==> src/rtl/pulse_cond_pkg.sv <==
// pulse_cond_pkg: shared state encodings, counter widths and limits for the pulse conditioner.
package pulse_cond_pkg;
    localparam int FLT_W  = 8;
    localparam int HOLD_W = 16;
    localparam int TMO_W  = 24;
    localparam logic [15:0] GLITCH_MAX = 16'hFFFF;
    localparam logic [1:0] ST_LOW_STABLE  = 2'd0;
    localparam logic [1:0] ST_RISE_QUAL   = 2'd1;
    localparam logic [1:0] ST_HIGH_STABLE = 2'd2;
    localparam logic [1:0] ST_FALL_QUAL   = 2'd3;
    typedef enum logic [1:0] {
        LOW_STABLE  = ST_LOW_STABLE,
        RISE_QUAL   = ST_RISE_QUAL,
        HIGH_STABLE = ST_HIGH_STABLE,
        FALL_QUAL   = ST_FALL_QUAL
    } state_e;
    function automatic logic level_of(input state_e st);
        return (st == HIGH_STABLE) || (st == FALL_QUAL);
    endfunction
endpackage

==> src/rtl/sync_ff.sv <==
// sync_ff: parameterised-depth flop chain bringing an asynchronous input into the clk domain.
module sync_ff #(
    parameter int DEPTH = 2
) (
    input  logic clk,
    input  logic rst_n,
    input  logic d,
    output logic q
);
    logic [DEPTH-1:0] ff_q, ff_d;
    always_comb ff_d = {ff_q[DEPTH-2:0], d};
    always_ff @(posedge clk or negedge rst_n) begin
        if (!rst_n) ff_q <= '0;
        else        ff_q <= ff_d;
    end
    assign q = ff_q[DEPTH-1];
endmodule

==> src/rtl/pulse_conditioner.sv <==
// pulse_conditioner: synchronise, qualify and stretch a raw pulse; report glitches and loss of signal.
module pulse_conditioner
    import pulse_cond_pkg::*;
#(
    parameter int                SYNC_STAGES = 2,
    parameter logic [FLT_W-1:0]  FILTER_LEN  = 8'd8,
    parameter logic [HOLD_W-1:0] MIN_HOLD    = 16'd22,
    parameter logic [TMO_W-1:0]  TIMEOUT     = 24'd1000000
) (
    input  logic        CLK,
    input  logic        rst_n,
    input  logic        pulse_in,
    input  logic        enable,
    input  logic        clr_stats,
    output logic        pulse_out,
    output logic        rise_strobe,
    output logic        fall_strobe,
    output logic [15:0] glitch_count,
    output logic        no_signal
);
    state_e              state_q, state_d;
    logic [FLT_W-1:0]    flt_q, flt_d;
    logic [HOLD_W-1:0]   hold_q, hold_d;
    logic [TMO_W-1:0]    tmo_q, tmo_d;
    logic [15:0]         glitch_q, glitch_d;
    logic                pulse_out_q, pulse_out_d;
    logic                rise_q, rise_d, fall_q, fall_d;
    logic                s, glitch_inc;

    sync_ff #(.DEPTH(SYNC_STAGES)) u_sync (
        .clk   (CLK),
        .rst_n (rst_n),
        .d     (pulse_in),
        .q     (s)
    );

    always_comb begin
        state_d    = state_q;
        flt_d      = flt_q;
        hold_d     = hold_q;
        tmo_d      = (tmo_q == TIMEOUT) ? tmo_q : tmo_q + TMO_W'(1);
        rise_d     = 1'b0;
        fall_d     = 1'b0;
        glitch_inc = 1'b0;
        if (!enable) begin
            state_d = LOW_STABLE;
            flt_d   = '0;
            hold_d  = '0;
            tmo_d   = '0;
        end else begin
            case (state_q)
                LOW_STABLE, HIGH_STABLE: begin
                    // Stable states: a running hold masks the input entirely.
                    if (hold_q != '0) begin
                        hold_d = hold_q - HOLD_W'(1);
                    end else if (s != level_of(state_q)) begin
                        state_d = (state_q == LOW_STABLE) ? RISE_QUAL : FALL_QUAL;
                        flt_d   = FLT_W'(1);
                    end
                end
                RISE_QUAL, FALL_QUAL: begin
                    if (s == level_of(state_q)) begin
                        state_d    = (state_q == RISE_QUAL) ? LOW_STABLE : HIGH_STABLE;
                        glitch_inc = 1'b1;
                    end else if (flt_q == FILTER_LEN) begin
                        state_d = (state_q == RISE_QUAL) ? HIGH_STABLE : LOW_STABLE;
                        rise_d  = (state_q == RISE_QUAL);
                        fall_d  = (state_q == FALL_QUAL);
                        hold_d  = MIN_HOLD;
                        tmo_d   = '0;
                    end else begin
                        flt_d = flt_q + FLT_W'(1);
                    end
                end
                default: state_d = LOW_STABLE;
            endcase
        end
        glitch_d    = clr_stats ? '0 :
                      (glitch_inc && glitch_q != GLITCH_MAX) ? glitch_q + 16'd1 : glitch_q;
        pulse_out_d = level_of(state_d);
    end

    always_ff @(posedge CLK or negedge rst_n) begin
        if (!rst_n) begin
            state_q     <= LOW_STABLE;
            flt_q       <= '0;
            hold_q      <= '0;
            tmo_q       <= '0;
            glitch_q    <= '0;
            pulse_out_q <= 1'b0;
            rise_q      <= 1'b0;
            fall_q      <= 1'b0;
        end else begin
            state_q     <= state_d;
            flt_q       <= flt_d;
            hold_q      <= hold_d;
            tmo_q       <= tmo_d;
            glitch_q    <= glitch_d;
            pulse_out_q <= pulse_out_d;
            rise_q      <= rise_d;
            fall_q      <= fall_d;
        end
    end

    assign pulse_out    = pulse_out_q;
    assign rise_strobe  = rise_q;
    assign fall_strobe  = fall_q;
    assign glitch_count = glitch_q;
    assign no_signal    = (tmo_q == TIMEOUT);
endmodule

==> config.mk <==
export PLATFORM = ihp-sg13g2
export DESIGN_NAME = pulse_conditioner
export DESIGN_NICKNAME = d
export VERILOG_FILES = /design/src/rtl/pulse_cond_pkg.sv /design/src/rtl/sync_ff.sv /design/src/rtl/pulse_conditioner.sv
export SDC_FILE = /design/constraint.sdc
export NUM_CORES = 1
export LEC_CHECK = 0
export ABC_CLOCK_PERIOD_IN_PS = 1800
export BUFFER_PORTS_ARGS = -buffer_cell sg13g2_buf_2
export CAP_MARGIN = 20
export CORE_ASPECT_RATIO = 1.2
export CORE_MARGIN = 35
export CORE_UTILIZATION = 65
export DETAILED_ROUTE_END_ITERATION = 10
export PLACE_DENSITY_LB_ADDON = 0.1
export SLEW_MARGIN = 20
export SYNTH_ARGS = -nofsm -noshare
export SYNTH_HDL_FRONTEND = slang
export SYNTH_SLANG_ARGS = --single-unit
==> constraint.sdc <==
create_clock -name CLK -period 1.8 [get_ports CLK]
set_input_delay 0.18 -clock CLK [delete_from_list [all_inputs] [get_ports CLK]]
set_output_delay 0.18 -clock CLK [all_outputs]
set_load 0.05 [all_outputs]
==> Word-level counts from Yosys, hierarchy flattened <==
Index checks and enable logic that the tools add are counted.
Widths: inputs -> output; s select.
{ "totals": {"reg_bits": 71, "output_inout_bits": 20, "in_bits": 5, "word_cells": 77} }
{ "op_classes": {"eq_ne": 16, "n_mux": 38, "addsub": 4, "n_reduce_logical": 10} }
{ "ops": {"columns": ["cell", "count"], "rows": [
  ["$mux 24", 5],
  ["$mux 16", 6],
  ["$mux 8", 5],
  ["$pmux 16 s2", 1],
  ["$add 24x1->24 const B", 1],
  ["$eq 24x20->1 const B", 1],
  ["$ne 3x3->1 const B", 6],
  ["$add 16x1->16 const B", 1],
  ["$mux 2", 8],
  ["$ne 16x16->1 const B", 1],
  ["$pmux 8 s2", 1],
  ["$reduce_bool 16->1", 1],
  ["$sub 16x1->16 const B", 1],
  ["$mux 1", 11],
  ["$add 8x1->8 const B", 1],
  ["$eq 2x2->1 const B", 4],
  ["$eq 8x4->1 const B", 1],
  ["$pmux 2 s2", 1],
  ["$reduce_and 4->1", 1],
  ["$reduce_or 2->1", 2],
  ["$reduce_and 3->1", 1],
  ["$eq 2x1->1 const B", 1],
  ["$logic_not 2->1", 1],
  ["$logic_or 1x1->1", 2],
  ["4 further kinds", 4]
]} }

==> Longest topological paths before layout <==
Gate-level depths: netlist of the first run.
{ "depth": {"ltp_word": 9, "depth_mapped": 7, "depth_no_buf": 5} }

==> By module <==
A second synthesis of the first run with hierarchy kept.
{ "unflattened": {"hier_cells": 431, "hier_area_um2": 6943.6} }
{ "by_module_without_submodules": {"columns": ["mod", "cells_per_inst", "area_each_um2", "instances", "seq_area_each_um2"], "rows": [
  ["pulse_conditioner", 429, 6845.6, 1, 3331.2],
  ["sync_ff", 2, 98.0, 1, 98.0]
]} }

==> Least setup slack after synthesis of the first run <==
Ideal clock, no wire load.
{ "synth_timing": {"kind": "reg2reg", "from": "reg glitch_q[3], in the netlist glitch_count[3]", "to": "reg glitch_q[4], in the netlist glitch_count[4]", "stages_incl_launch_ff": 7, "path_buffers": 1, "path_slack_ns": 0.516, "t_arrival_ns": 1.159, "required_ns": 1.675, "period_less_slack_ns": 1.284, "setup_ns": 0.125, "path_cell_list": "dfrbpq_1 and4_1 nand4_1 o21ai_1 buf_2 or3_1 a21oi_1"} }
{ "synth_between": {"elab_chain_len": 3, "elab_cells_between_ends": 6, "classes_between": "add/sub (1); eq/ne (1); mux (2); reduce/logical (2)"} }
{ "synth_lines": {"columns": ["item", "line", "text"], "rows": [
  ["start, declared", "pulse_conditioner.sv:25", "logic [15:0] glitch_q, glitch_d;"],
  ["start signal, assigned", "pulse_conditioner.sv:98", "glitch_q <= glitch_d;"],
  ["$add 16x1->16 or $ne 16x16->1 (tied branches)", "pulse_conditioner.sv:79", "(glitch_inc && glitch_q != GLITCH_MAX) ? glitch_q + 16'd1 : glitch_q;"],
  ["$mux 16 or $logic_and 1x1->1 (tied branches)", "pulse_conditioner.sv:79", null],
  ["$mux 16 or $reduce_bool 2->1 (tied branches)", null, null]
]} }
Parallel ways exist; a longest one is shown, timed or not. The select of a mux whose other input is x is not followed.
A chain may end at the register's enable or synchronous reset.

==> Worst setup path in the final report of the first run <==
{ "layout_timing": {"from": "reg flt_q[5]", "to": "reg tmo_q[19]"} }
{ "layout_between": {"elab_chain_len": 5} }
{ "layout_lines": {"columns": ["item", "line", "text"], "rows": [
  ["start, declared", "pulse_conditioner.sv:22", "logic [FLT_W-1:0] flt_q, flt_d;"],
  ["start signal, assigned", "pulse_conditioner.sv:95", "flt_q <= flt_d;"],
  ["$eq 8x4->1", "pulse_conditioner.sv:65", "end else if (flt_q == FILTER_LEN) begin"],
  ["$mux 24", "pulse_conditioner.sv:65", null],
  ["$mux 24", "pulse_conditioner.sv:62", "if (s == level_of(state_q)) begin"],
  ["$mux 24", "pulse_conditioner.sv:51", "case (state_q)"],
  ["$mux 24", "pulse_conditioner.sv:45", "if (!enable) begin"],
  ["net tmo_d[19]", "pulse_conditioner.sv:24", "logic [TMO_W-1:0] tmo_q, tmo_d;"],
  ["end signal, assigned", "pulse_conditioner.sv:97", "tmo_q <= tmo_d;"],
  ["end, declared", "pulse_conditioner.sv:24", null]
]} }
The timed path passes the listed nets, and every way through them passes these cells.

==> results.tsv, run 1 <==
stage	metric	value	unit
status	status	finished with violations	
status	violations	fanout limit	
final_layout	final_cells	462	
pwr	vdd_drop_max	3.39	mV
floorplan	io-pin-count	25	
detailed_routing	metal2_length	5.49	mm
clock_tree	cts_made_buffers	17	
pwr	leakage	196	nW
global_routing	grt-ovfl-total	0	
detailed_routing	viasPerCell	6.39	
flow_run	cap_violations	0	
place	placedCellCount	433	
clock_tree	post_cts_resized	0	
final_layout	drive_gt1_share	11.0	%
place	dp_hpwl	7.88	mm
logic_synthesis	yosysWarningCount	1	
clock_tree	cts_setup_buffers	0	
critical_path	worst-path-max-fanout	8	
detailed_routing	wl_metal4	250	um
logic_synthesis	syn_nets	405	
detailed_routing	routed_wirelength	10.3	mm
floorplan	n_tap_cell	0	
detailed_routing	drc	0	
floorplan	die_x	163	um
global_routing	antenna_found_initial	0	
pwr	powerDensity	525	nW/um^2
logic_synthesis	synth_cell_types	34	
sta	relSlewSlack	86.5	%
final_layout	diodes	0	
global_routing	grt_max_degree	17	
logic_synthesis	ys_ff_latch	70	
clock_tree	clockBufferDepth	2	
place	gp_congestion	0.500	
critical_path	r2r_slack	0.33	ns
detailed_routing	dr.pass1.iters	4	
detailed_routing	wire_per_inst	22.3	um
sta	hold_violations	0	
critical_path	worstPathArrival	1.68	ns
floorplan	rows	28	
sta	rsz0062_at_grt	no	
sta	fmax	680	MHz
floorplan	coreArea	9810	um^2
logic_synthesis	avgSynthCellArea	16.9	um^2
global_routing	grt_pass1_vias	2968	
critical_path	worstReg2RegEnd	tmo_q[19]	
sta	min_period_over_period	81.7	%
sta	clock_skew	0.00383	ns
critical_path	worstSetupEndpointType	flop	
floorplan	dieArea	29600	um^2
logic_synthesis	netlist_area	6760	um^2
worst_hold_path	hp-class	primary input to async pin	
sta	slew_viol_final	0	
clock_tree	cts.clk_slew.worst_paths	0.03	ns
sta	worst_pin_slew	0.338	ns
detailed_routing	drt_iter0_markers	142	
critical_path	reg2reg_depth	5	
clock_tree	root_buffer	buf_4	
clock_tree	cts_hold_buf	2	
clock_tree	clk_latency	0.33	ns
critical_path	start_kind	flop	
global_routing	grt_use_total	4.95	%
clock_tree	cts_max_level	4	
detailed_routing	metal3WireLength	4.57	mm
logic_synthesis	synth-main-ff-cell	dfrbpq_1	
detailed_routing	antenna_left	0	
critical_path	worst-setup-path-type	flop to flop	
place	port_buffers	24	
detailed_routing	dr_total_vias	2951	
sta	finalCriticalPeriod	1.47	ns
final_layout	fin_nets	459	
critical_path	crit_required	2.01	ns
clock_tree	cts.sink_count	70	
sta	setup-tns-final	0	ns
sta	drv_fanout	1	
floorplan	die_h	182	um
final_layout	syn2layout_area_growth	9.69	%
clock_tree	cts_tree	done	
critical_path	r2r-start	flt_q[5]	
floorplan	start_util	68.9	%
sta	setup_viol	0	
logic_synthesis	synthCells	400	
logic_synthesis	synth_seq_area_share	50.7	%
global_routing	grt_pass1_wl	17.2	mm
cell usage after synthesis (8+ instances only):
| cell | number | share of area [%] |
|---|---|---|
| a21oi_1 | 20 | 2.7 |
| and2_1 | 10 | 1.3 |
| and4_1 | 10 | 2.1 |
| dfrbpq_1 | 70 | 51 |
| inv_1 | 20 | 1.6 |
| nand2_1 | 27 | 2.9 |
| nand3_1 | 27 | 3.6 |
| nand4_1 | 16 | 2.6 |
| nor2_1 | 49 | 5.3 |
| nor3_1 | 12 | 1.6 |
| nor4_1 | 8 | 1.3 |
| o21ai_1 | 32 | 4.3 |
| or3_1 | 10 | 1.9 |
| xnor2_1 | 15 | 3.2 |
| xor2_1 | 21 | 4.5 |
final cells by class:
cell class / count / area [um^2]
sequential: 70 / 3430
multi-input combinational: 293 / 2990
fill: 398 / 2390
timing repair buffer: 52 / 439
clock buffer: 17 / 392
inverter: 20 / 109
clock inverter: 10 / 54.4
worst max-delay path by stage:
stage	startpoint	endpoint	slack (ns)	cells past startpoint
finish	flt_q[5]	tmo_q[19]	0.33	5
global route	tmo_q[11]	no_signal	0.23	4
CTS	tmo_q[11]	no_signal	0.31	4
detailed placement	flt_q[5]	tmo_q[19]	0.35	5
global placement	flt_q[5]	tmo_q[0]	0.41	5
floorplan	glitch_count[3]	glitch_count[4]	0.52	6
cell usage in the layout (no fill, tap or decap):
cell,n
nand4_1,16
nand2_2,2
or2_2,1
nor2_1,49
nand2b_1,5
a21oi_1,20
dfrbpq_1,70
buf_4,1
nor3_1,12
xnor2_1,15
nor4_2,2
a22oi_1,3
buf_2,24
inv_1,30
or3_2,1
or2_1,2
o21ai_1,32
nor4_1,8
mux2_1,2
or4_2,1
dlygate4sd3_1,2
buf_1,26
or4_1,2
nand3b_1,2
nor3_2,3
and3_1,5
nor2b_1,2
buf_8,16
xor2_1,21
nand3_1,27
nand2_1,27
a221oi_1,3
and2_1,10
or3_1,10
and4_1,10
stage by stage:
step	cell area [um^2]	utilization [%]	hold WS (ns)	power (W)	setup slack, ns
after floorplan	6760	-	0.184	0.00272	0.516
after global placement	6940	70.7	0.186	0.00279	0.412
after detailed placement	6940	70.7	0.186	0.00279	0.350
after CTS	7420	75.6	0.0382	0.00390	0.309
after global routing	7420	75.6	0.0257	0.00404	0.232
final	7420	75.6	0.0483	0.00389	0.329
flip-flops by register name, summed over array words and instances, names as in the netlist:
register / cells
tmo_q: 24
glitch_count: 16
hold_q: 16
flt_q: 8
u_sync.ff_q: 2
fall_strobe: 1
pulse_out: 1
rise_strobe: 1
state_q: 1
metal layers:
layer   part of all wire, %  track usage (%)  vias up
Metal5                    0                0        -
Metal4                  2.4                0        0
Metal3                   44             8.12       64
Metal2                   53             12.1     1322
Metal1                    -                -     1565
cell families (layout without fill, tap and decap cells):
| family | Yosys count | after routing | share of synthesized area (%) |
|---|---|---|---|
| AO/OA/AOI/OAI | 58 | 58 | 8.10 |
| flip-flops | 70 | 70 | 50.7 |
| AND/OR/NAND/NOR | 197 | 197 | 27.9 |
| multiplexers | 2 | 2 | 0.537 |
| buffers and inverters | 37 | 99 | 5.02 |
| XOR/XNOR | 36 | 36 | 7.73 |
report_power, final:
part / switching, W / total, W / internal (W)
Combinational: 0.000270 / 0.000454 / 0.000184
Sequential: 0.0000715 / 0.00233 / 0.00226
Clock: 0.000425 / 0.00111 / 0.000686
Total: 0.000766 / 0.00389 / 0.00312
worst max-delay path, stage by stage (launching register included):
cell and delay, ns:
dfrbpq_1 0.22, or4_1 0.25, or3_1 0.24, o21ai_1 0.32
buf_1 0.23, nor2_1 0.08
Power figures use the tool's default switching activity.
==> inputs of run 2 (changes only) <==
--- a/config.mk
+++ b/config.mk
@@ -5,12 +5,12 @@
 export SDC_FILE = /design/constraint.sdc
 export NUM_CORES = 1
 export LEC_CHECK = 0
-export ABC_CLOCK_PERIOD_IN_PS = 1800
+export ABC_CLOCK_PERIOD_IN_PS = 1400
 export BUFFER_PORTS_ARGS = -buffer_cell sg13g2_buf_2
 export CAP_MARGIN = 20
 export CORE_ASPECT_RATIO = 1.2
 export CORE_MARGIN = 35
-export CORE_UTILIZATION = 65
+export CORE_UTILIZATION = 60
 export DETAILED_ROUTE_END_ITERATION = 10
 export PLACE_DENSITY_LB_ADDON = 0.1
 export SLEW_MARGIN = 20
==> constraint.sdc (replaced) <==
create_clock -name CLK -period 1.4 [get_ports CLK]
set_input_delay 0.14 -clock CLK [delete_from_list [all_inputs] [get_ports CLK]]
set_output_delay 0.14 -clock CLK [all_outputs]
set_load 0.05 [all_outputs]
==> run 2 against run 1 <==
Compared with the run above: cell count grew 3.7%; power increased by 29%; sequential share of layout area is 1.0 points lower; the run still ends with fanout limit unresolved; clock skew is 0.0013 ns higher; via count grew 1.7%; final area rose by 2.6%; non-clock buffer count increased by 17.
==> results.tsv, run 2 (synthesis gave the netlist of run 1 again) <==
stage	metric	value	unit
pwr	p_sw	0.000995	W
clock_tree	clockBufferDepth	2	
final_layout	largest_register_ffs	24	
sta	slew_viol_final	0	
global_routing	grt_max_degree	17	
flow_run	cap_violations	0	
place	port_buffers	24	
final_layout	regMostFlops	tmo_q	
clock_tree	root_buffer	buf_4	
final_layout	finalInstanceArea	7610	um^2
critical_path	worst-path-max-fanout	5	
detailed_routing	metal2_length	6.23	mm
pwr	vdd_drop_max	4.30	mV
critical_path	reg2reg_depth	5	
critical_path	worst-setup-path-type	flop to output pin	
floorplan	die_h	186	um
clock_tree	cts_made_buffers	17	
detailed_routing	wire_per_inst	23.4	um
floorplan	dieArea	31100	um^2
sta	clock_skew	0.00513	ns
detailed_routing	antenna_left	0	
final_layout	mostFrequentLayoutCell	dfrbpq_1	
clock_tree	cts_max_level	4	
status	status	finished with violations	
sta	min_period_over_period	93.8	%
detailed_routing	drc	0	
sta	setup_viol	0	
final_layout	fin_nets	476	
place	placed_area	7030	um^2
sta	relSlewSlack	87.6	%
final_layout	final_cells	479	
pwr	intPower	0.00403	W
global_routing	antenna_found_initial	0	
critical_path	worstPathArrival	1.17	ns
critical_path	worstSetupEndpointType	output pin	
floorplan	start_util	61.8	%
sta	rsz0062_at_grt	no	
floorplan	coreArea	10900	um^2
pwr	leakage	243	nW
final_layout	diodes	0	
sta	hold_ws	0.0377	ns
final_layout	drive_gt1_share	13.6	%
floorplan	die_x	167	um
critical_path	start_kind	flop	
critical_path	crit_required	1.26	ns
floorplan	io-pin-count	25	
detailed_routing	routed_wirelength	11.2	mm
pwr	p_clk_share	28.3	%
global_routing	grt_use_total	5.04	%
sta	drv_fanout	1	
detailed_routing	viasPerCell	6.27	
global_routing	grt_pass1_wl	18.3	mm
place	dp_hpwl	8.41	mm
clock_tree	cts_tree	done	
detailed_routing	dr.pass1.iters	4	
detailed_routing	metal3WireLength	4.70	mm
sta	finalCriticalPeriod	1.31	ns
clock_tree	clk_latency	0.33	ns
clock_tree	cts.sink_count	70	
pwr	totalPowerFinal	0.00502	W
pwr	switching_share	19.8	%
status	violations	fanout limit	
global_routing	grt_pass1_vias	3044	
final_layout	syn2layout_area_growth	12.5	%
pwr	powerDensity	660	nW/um^2
pwr	power_frac_seq	59.6	%
place	gp_congestion	0.501	
clock_tree	cts.clk_slew.worst_paths	0.03	ns
pwr	power_frac_comb	12.0	%
floorplan	rows	30	
sta	worst_pin_slew	0.312	ns
global_routing	grt-ovfl-total	0	
sta	hold_violations	0	
place	placedCellCount	444	
floorplan	n_tap_cell	0	
detailed_routing	drt_iter0_markers	225	
worst_hold_path	hp-class	primary input to async pin	
sta	fmax	761	MHz
sta	setup-tns-final	0	ns
final_layout	layout_common_cells	65 x dfrbpq_1, 49 x nor2_1, 37 x buf_1	
detailed_routing	wl_metal4	275	um
detailed_routing	dr_total_vias	3001	
run 2: cell count changes in the layout (fill, tap and decap cells not counted):
| cell | previous run | this run |
|---|---|---|
| nor4_2 | 2 | 5 |
| nor4_1 | 8 | 5 |
| dfrbpq_2 | 0 | 5 |
| buf_8 | 16 | 17 |
| dfrbpq_1 | 70 | 65 |
| buf_1 | 26 | 37 |
| buf_2 | 24 | 29 |
run 2: stage by stage:
stage,utilization [%],setup WS [ns]
CTS,68.8,0.00610
global placement,64.2,0.118
floorplan,-,0.116
detailed placement,64.2,0.0916
finish,69.5,0.0863
global route,69.5,0.00326
run 2: path summary, 6_finish.rpt:
kind / from / to / slack, ns
max in group asynchronous: rst_n / hold_q[6] / 0.90
min in group CLK: enable / hold_q[1] / 0.04
max: tmo_q[11] / no_signal / 0.09
max reg2reg: flt_q[5] / tmo_q[17] / 0.10
min: rst_n / glitch_count[11] / 0.04
min reg2reg: u_sync.ff_q[0] / u_sync.ff_q[1] / 0.19
run 2: area by class of cell:
class / count / area (um^2)
flip-flops and latches: 70 / 3440
clock buffers: 17 / 392
clock inverters: 10 / 54.4
fillers: 541 / 3330
repair buffers: 69 / 588
inverters: 20 / 109
multi-input cells: 293 / 3020
run 2: worst max-delay path, cell delays in order, from the launching register on:
cell,delay (ns)
dfrbpq_1,0.23
nor4_2,0.15
and4_1,0.18
and4_1,0.18
buf_8,0.11
run 2: layer usage:
| metal | GRT usage, % | share of wire, % | vias up |
|---|---|---|---|
| Metal3 | 7.73 | 42 | 63 |
| Metal1 | - | - | 1604 |
| Metal5 | 0 | 0 | - |
| Metal2 | 13.1 | 56 | 1334 |
| Metal4 | 0 | 2.5 | 0 |
run 2: repair_timing:
item,CTS,global route
pin swaps,0,3
setup endpoints to repair,1,7
hold endpoints to repair,2,0
resized for setup,3,7
setup buffers,0,6
hold buffers,2,0
run 2: power by group through the flow:
stage	registers [W]	clock network, W	logic, W
5_1_grt	0.00301	0.00154	0.000666
3_5_place_dp	0.00302	0	0.000591
2_1_floorplan	0.00300	0	0.000501
4_1_cts	0.00299	0.00145	0.000603
6_report	0.00299	0.00142	0.000605
3_3_place_gp	0.00302	0	0.000586
==> inputs of run 3 (changes only) <==
--- a/config.mk
+++ b/config.mk
@@ -10,10 +10,11 @@
 export CAP_MARGIN = 20
 export CORE_ASPECT_RATIO = 1.2
 export CORE_MARGIN = 35
-export CORE_UTILIZATION = 60
+export CORE_UTILIZATION = 30
 export DETAILED_ROUTE_END_ITERATION = 10
 export PLACE_DENSITY_LB_ADDON = 0.1
 export SLEW_MARGIN = 20
 export SYNTH_ARGS = -nofsm -noshare
 export SYNTH_HDL_FRONTEND = slang
+export SYNTH_HIERARCHICAL = 1
 export SYNTH_SLANG_ARGS = --single-unit
==> constraint.sdc (replaced) <==
create_clock -name CLK -period 1.4 [get_ports CLK]
set_input_delay 0.14 -clock CLK [delete_from_list [all_inputs] [get_ports CLK]]
set_output_delay 0.14 -clock CLK [all_outputs]
set_load 0.02 [all_outputs]
==> run 3 against run 2 <==
Compared with the run above: the flow still finishes with violations (fanout limit); setup slack gained 0.015 ns; non-clock buffer count grew 23; routed wire length grew 18%; sequential share of layout area shrank 4.0 points; final area grew 9.5%; die area grew 59%; combinational power grew to 2.5 times the previous value; flip-flop and latch count is the same; critical endpoint is now hold_q[12].
==> results.tsv, run 3 <==
stage	metric	value	unit
global_routing	antenna_found_initial	0	
sta	hold_violations	0	
critical_path	r2r-start	hold_q[11]	
final_layout	drive_gt1_share	11.8	%
critical_path	cp-endpoint	hold_q[12]	
detailed_routing	dr.pass1.iters	4	
critical_path	worstSetupEndpointType	flop	
global_routing	grt_max_degree	17	
critical_path	r2r_slack	0.10	ns
floorplan	dieArea	49400	um^2
pwr	intPower	0.00534	W
pwr	p_sw	0.00171	W
sta	worst_pin_slew	0.285	ns
logic_synthesis	syn_nets	436	
logic_synthesis	synth_commonest_cells	70 x dfrbpq_1, 57 x nor2_1, 30 x nand2_1, 28 x o21ai_1, 26 x nor3_1	
status	violations	fanout limit	
sta	min_period_over_period	92.7	%
clock_tree	cts.sink_count	70	
floorplan	n_tap_cell	0	
global_routing	grt_pass1_wl	21.1	mm
place	place_ws	0.0865	ns
critical_path	start_kind	flop	
final_layout	syn2layout_area_growth	19.9	%
final_layout	layout_common_cells	70 x dfrbpq_1, 58 x buf_1, 56 x nor2_1	
floorplan	io-pin-count	25	
place	port_buffers	24	
critical_path	worstPathArrival	1.48	ns
clock_tree	cts.clk_slew.worst_paths	0.03	ns
clock_tree	cts_made_buffers	17	
place	placedCellCount	494	
sta	setup-tns-final	0	ns
logic_synthesis	synth_cell_types	35	
global_routing	grt_use_total	3.67	%
final_layout	mostFrequentLayoutCell	dfrbpq_1	
sta	finalCriticalPeriod	1.30	ns
logic_synthesis	netlist_area	6940	um^2
clock_tree	root_buffer	buf_8	
sta	drv_fanout	1	
critical_path	reg2reg_depth	7	
pwr	power_frac_seq	43.9	%
final_layout	largest_register_ffs	24	
logic_synthesis	ys_top_cells_by_area	dfrbpq_1 49%, nor2_1 6.0%, xnor2_1 4.2%, o21ai_1 3.7%, nor3_1 3.4%	
detailed_routing	dr_total_vias	3294	
global_routing	grt_pass1_vias	3418	
sta	fmax	770	MHz
logic_synthesis	synth-main-ff-cell	dfrbpq_1	
final_layout	fin_util	36.9	%
floorplan	coreArea	22500	um^2
pwr	leakage	934	nW
pwr	vdd_drop_max	14.0	mV
logic_synthesis	yosysWarningCount	4	
global_routing	grt-ovfl-total	0	
floorplan	rows	43	
logic_synthesis	synth_top_cell_by_area	dfrbpq_1	
floorplan	die_h	237	um
clock_tree	clk_latency	0.29	ns
logic_synthesis	yosysMostFrequentCell	dfrbpq_1	
sta	clock_skew	0.00660	ns
sta	rsz0062_at_grt	no	
detailed_routing	routed_wirelength	13.2	mm
final_layout	fin_nets	523	
logic_synthesis	ys_ff_latch	70	
critical_path	worst-path-max-fanout	4	
worst_hold_path	hp-class	primary input to flop	
floorplan	start_util	30.8	%
place	dp_hpwl	10.2	mm
floorplan	die_x	209	um
detailed_routing	wire_per_inst	25.2	um
critical_path	startpoint	hold_q[11]	
logic_synthesis	avgSynthCellArea	16.1	um^2
logic_synthesis	synthCells	431	
final_layout	regMostFlops	tmo_q	
clock_tree	clockBufferDepth	2	
critical_path	worst-setup-path-type	flop to flop	
final_layout	fillers	1423	
detailed_routing	drt_iter0_markers	120	
sta	postLayoutSetupSlackWorst	0.102	ns
detailed_routing	drc	0	
sta	relSlewSlack	88.6	%
pwr	power_frac_comb	21.5	%
sta	slew_viol_final	0	
logic_synthesis	synth_seq_area_share	49.4	%
status	status	finished with violations	
clock_tree	cts_tree	done	
critical_path	crit_required	1.58	ns
pwr	powerDensity	846	nW/um^2
sta	hold_ws	0.140	ns
detailed_routing	antenna_left	0	
final_layout	final_cells	526	
pwr	switching_share	24.3	%
detailed_routing	viasPerCell	6.26	
critical_path	worstReg2RegEnd	hold_q[12]	
final_layout	diodes	0	
logic_synthesis	synth_top_area_share	49.4	%
place	gp_congestion	0.490	
clock_tree	cts_max_level	4	
pwr	p_clk_share	34.6	%
flow_run	cap_violations	0	
sta	setup_viol	0	
## run 3: changes by cell type in the layout (fill, tap and decap cells not counted), sizes merged, moves of 6 or more
cell / previous run / this run
or3: 11 / 2
nand3: 27 / 13
a21oi: 20 / 26
nor2b: 2 / 8
xor2: 21 / 13
nor4: 10 / 17
a21o: 0 / 6
nor2: 49 / 60
and3: 5 / 11
buf: 84 / 107
nor3: 15 / 27
## run 3: power groups by stage
stage | clock network (W) | registers [W] | logic [W]
3_5_place_dp | 0 | 0.00312 | 0.00147
6_report | 0.00244 | 0.00309 | 0.00152
3_3_place_gp | 0 | 0.00312 | 0.00149
4_1_cts | 0.00251 | 0.00310 | 0.00148
2_1_floorplan | 0 | 0.00311 | 0.00107
5_1_grt | 0.00259 | 0.00312 | 0.00168
## run 3: cell type report
| type | instances | area [um^2] | area share (%) |
|---|---|---|---|
| sequential | 70 | 3430 | 41.2 |
| multi-input combinational | 313 | 3190 | 38.3 |
| timing repair buffer | 92 | 778 | 9.35 |
| clock buffer | 17 | 749 | 9.00 |
| inverter | 24 | 131 | 1.57 |
| clock inverter | 10 | 54.4 | 0.654 |
## run 3: per-stage QoR
step / total power, W / area (um^2)
2_1_floorplan: 0.00417 / 6940
3_3_place_gp: 0.00461 / 7440
3_5_place_dp: 0.00459 / 7440
4_1_cts: 0.00708 / 8290
5_1_grt: 0.00738 / 8330
6_report: 0.00705 / 8330
## run 3: critical path, stage by stage, from the launching register on
cell,delay [ns]
dfrbpq_1,0.19
or4_1,0.25
or4_1,0.19
o21ai_1,0.18
buf_1,0.12
buf_1,0.07
and3_1,0.11
a21o_1,0.06
## run 3: layer usage
layer   track usage (%)  wire (um)
Metal3             6.11       6030
Metal4                0        105
Metal5                0          0
Metal2             8.87       7100
## run 3: worst min path at each step
stage | start | to | depth (start not counted) | slack [ns]
CTS | enable | flt_q[5] | 3 | 0.13
global route | enable | flt_q[5] | 3 | 0.15
floorplan | pulse_in | u_sync/ff_q[0] | 0 | 0.17
finish | enable | flt_q[5] | 3 | 0.14
global placement | u_sync/ff_q[0] | u_sync/ff_q[1] | 0 | 0.19
detailed placement | u_sync/ff_q[0] | u_sync/ff_q[1] | 0 | 0.18
## run 3: logic make-up after synthesis
logic type      synth area share [%]
compound gates                  8.91
buf+inv                         5.10
mux                            0.784
flops                           49.4
xor+xnor                        6.90
simple gates                    28.9
## run 3: timing repair
item,4_1_cts,5_1_grt
pin swaps,0,4
setup buffers,0,3
hold buffers,2,0
gates resized for setup,1,2
gates cloned,0,0
setup endpoints to repair,1,3
hold endpoints to repair,2,0
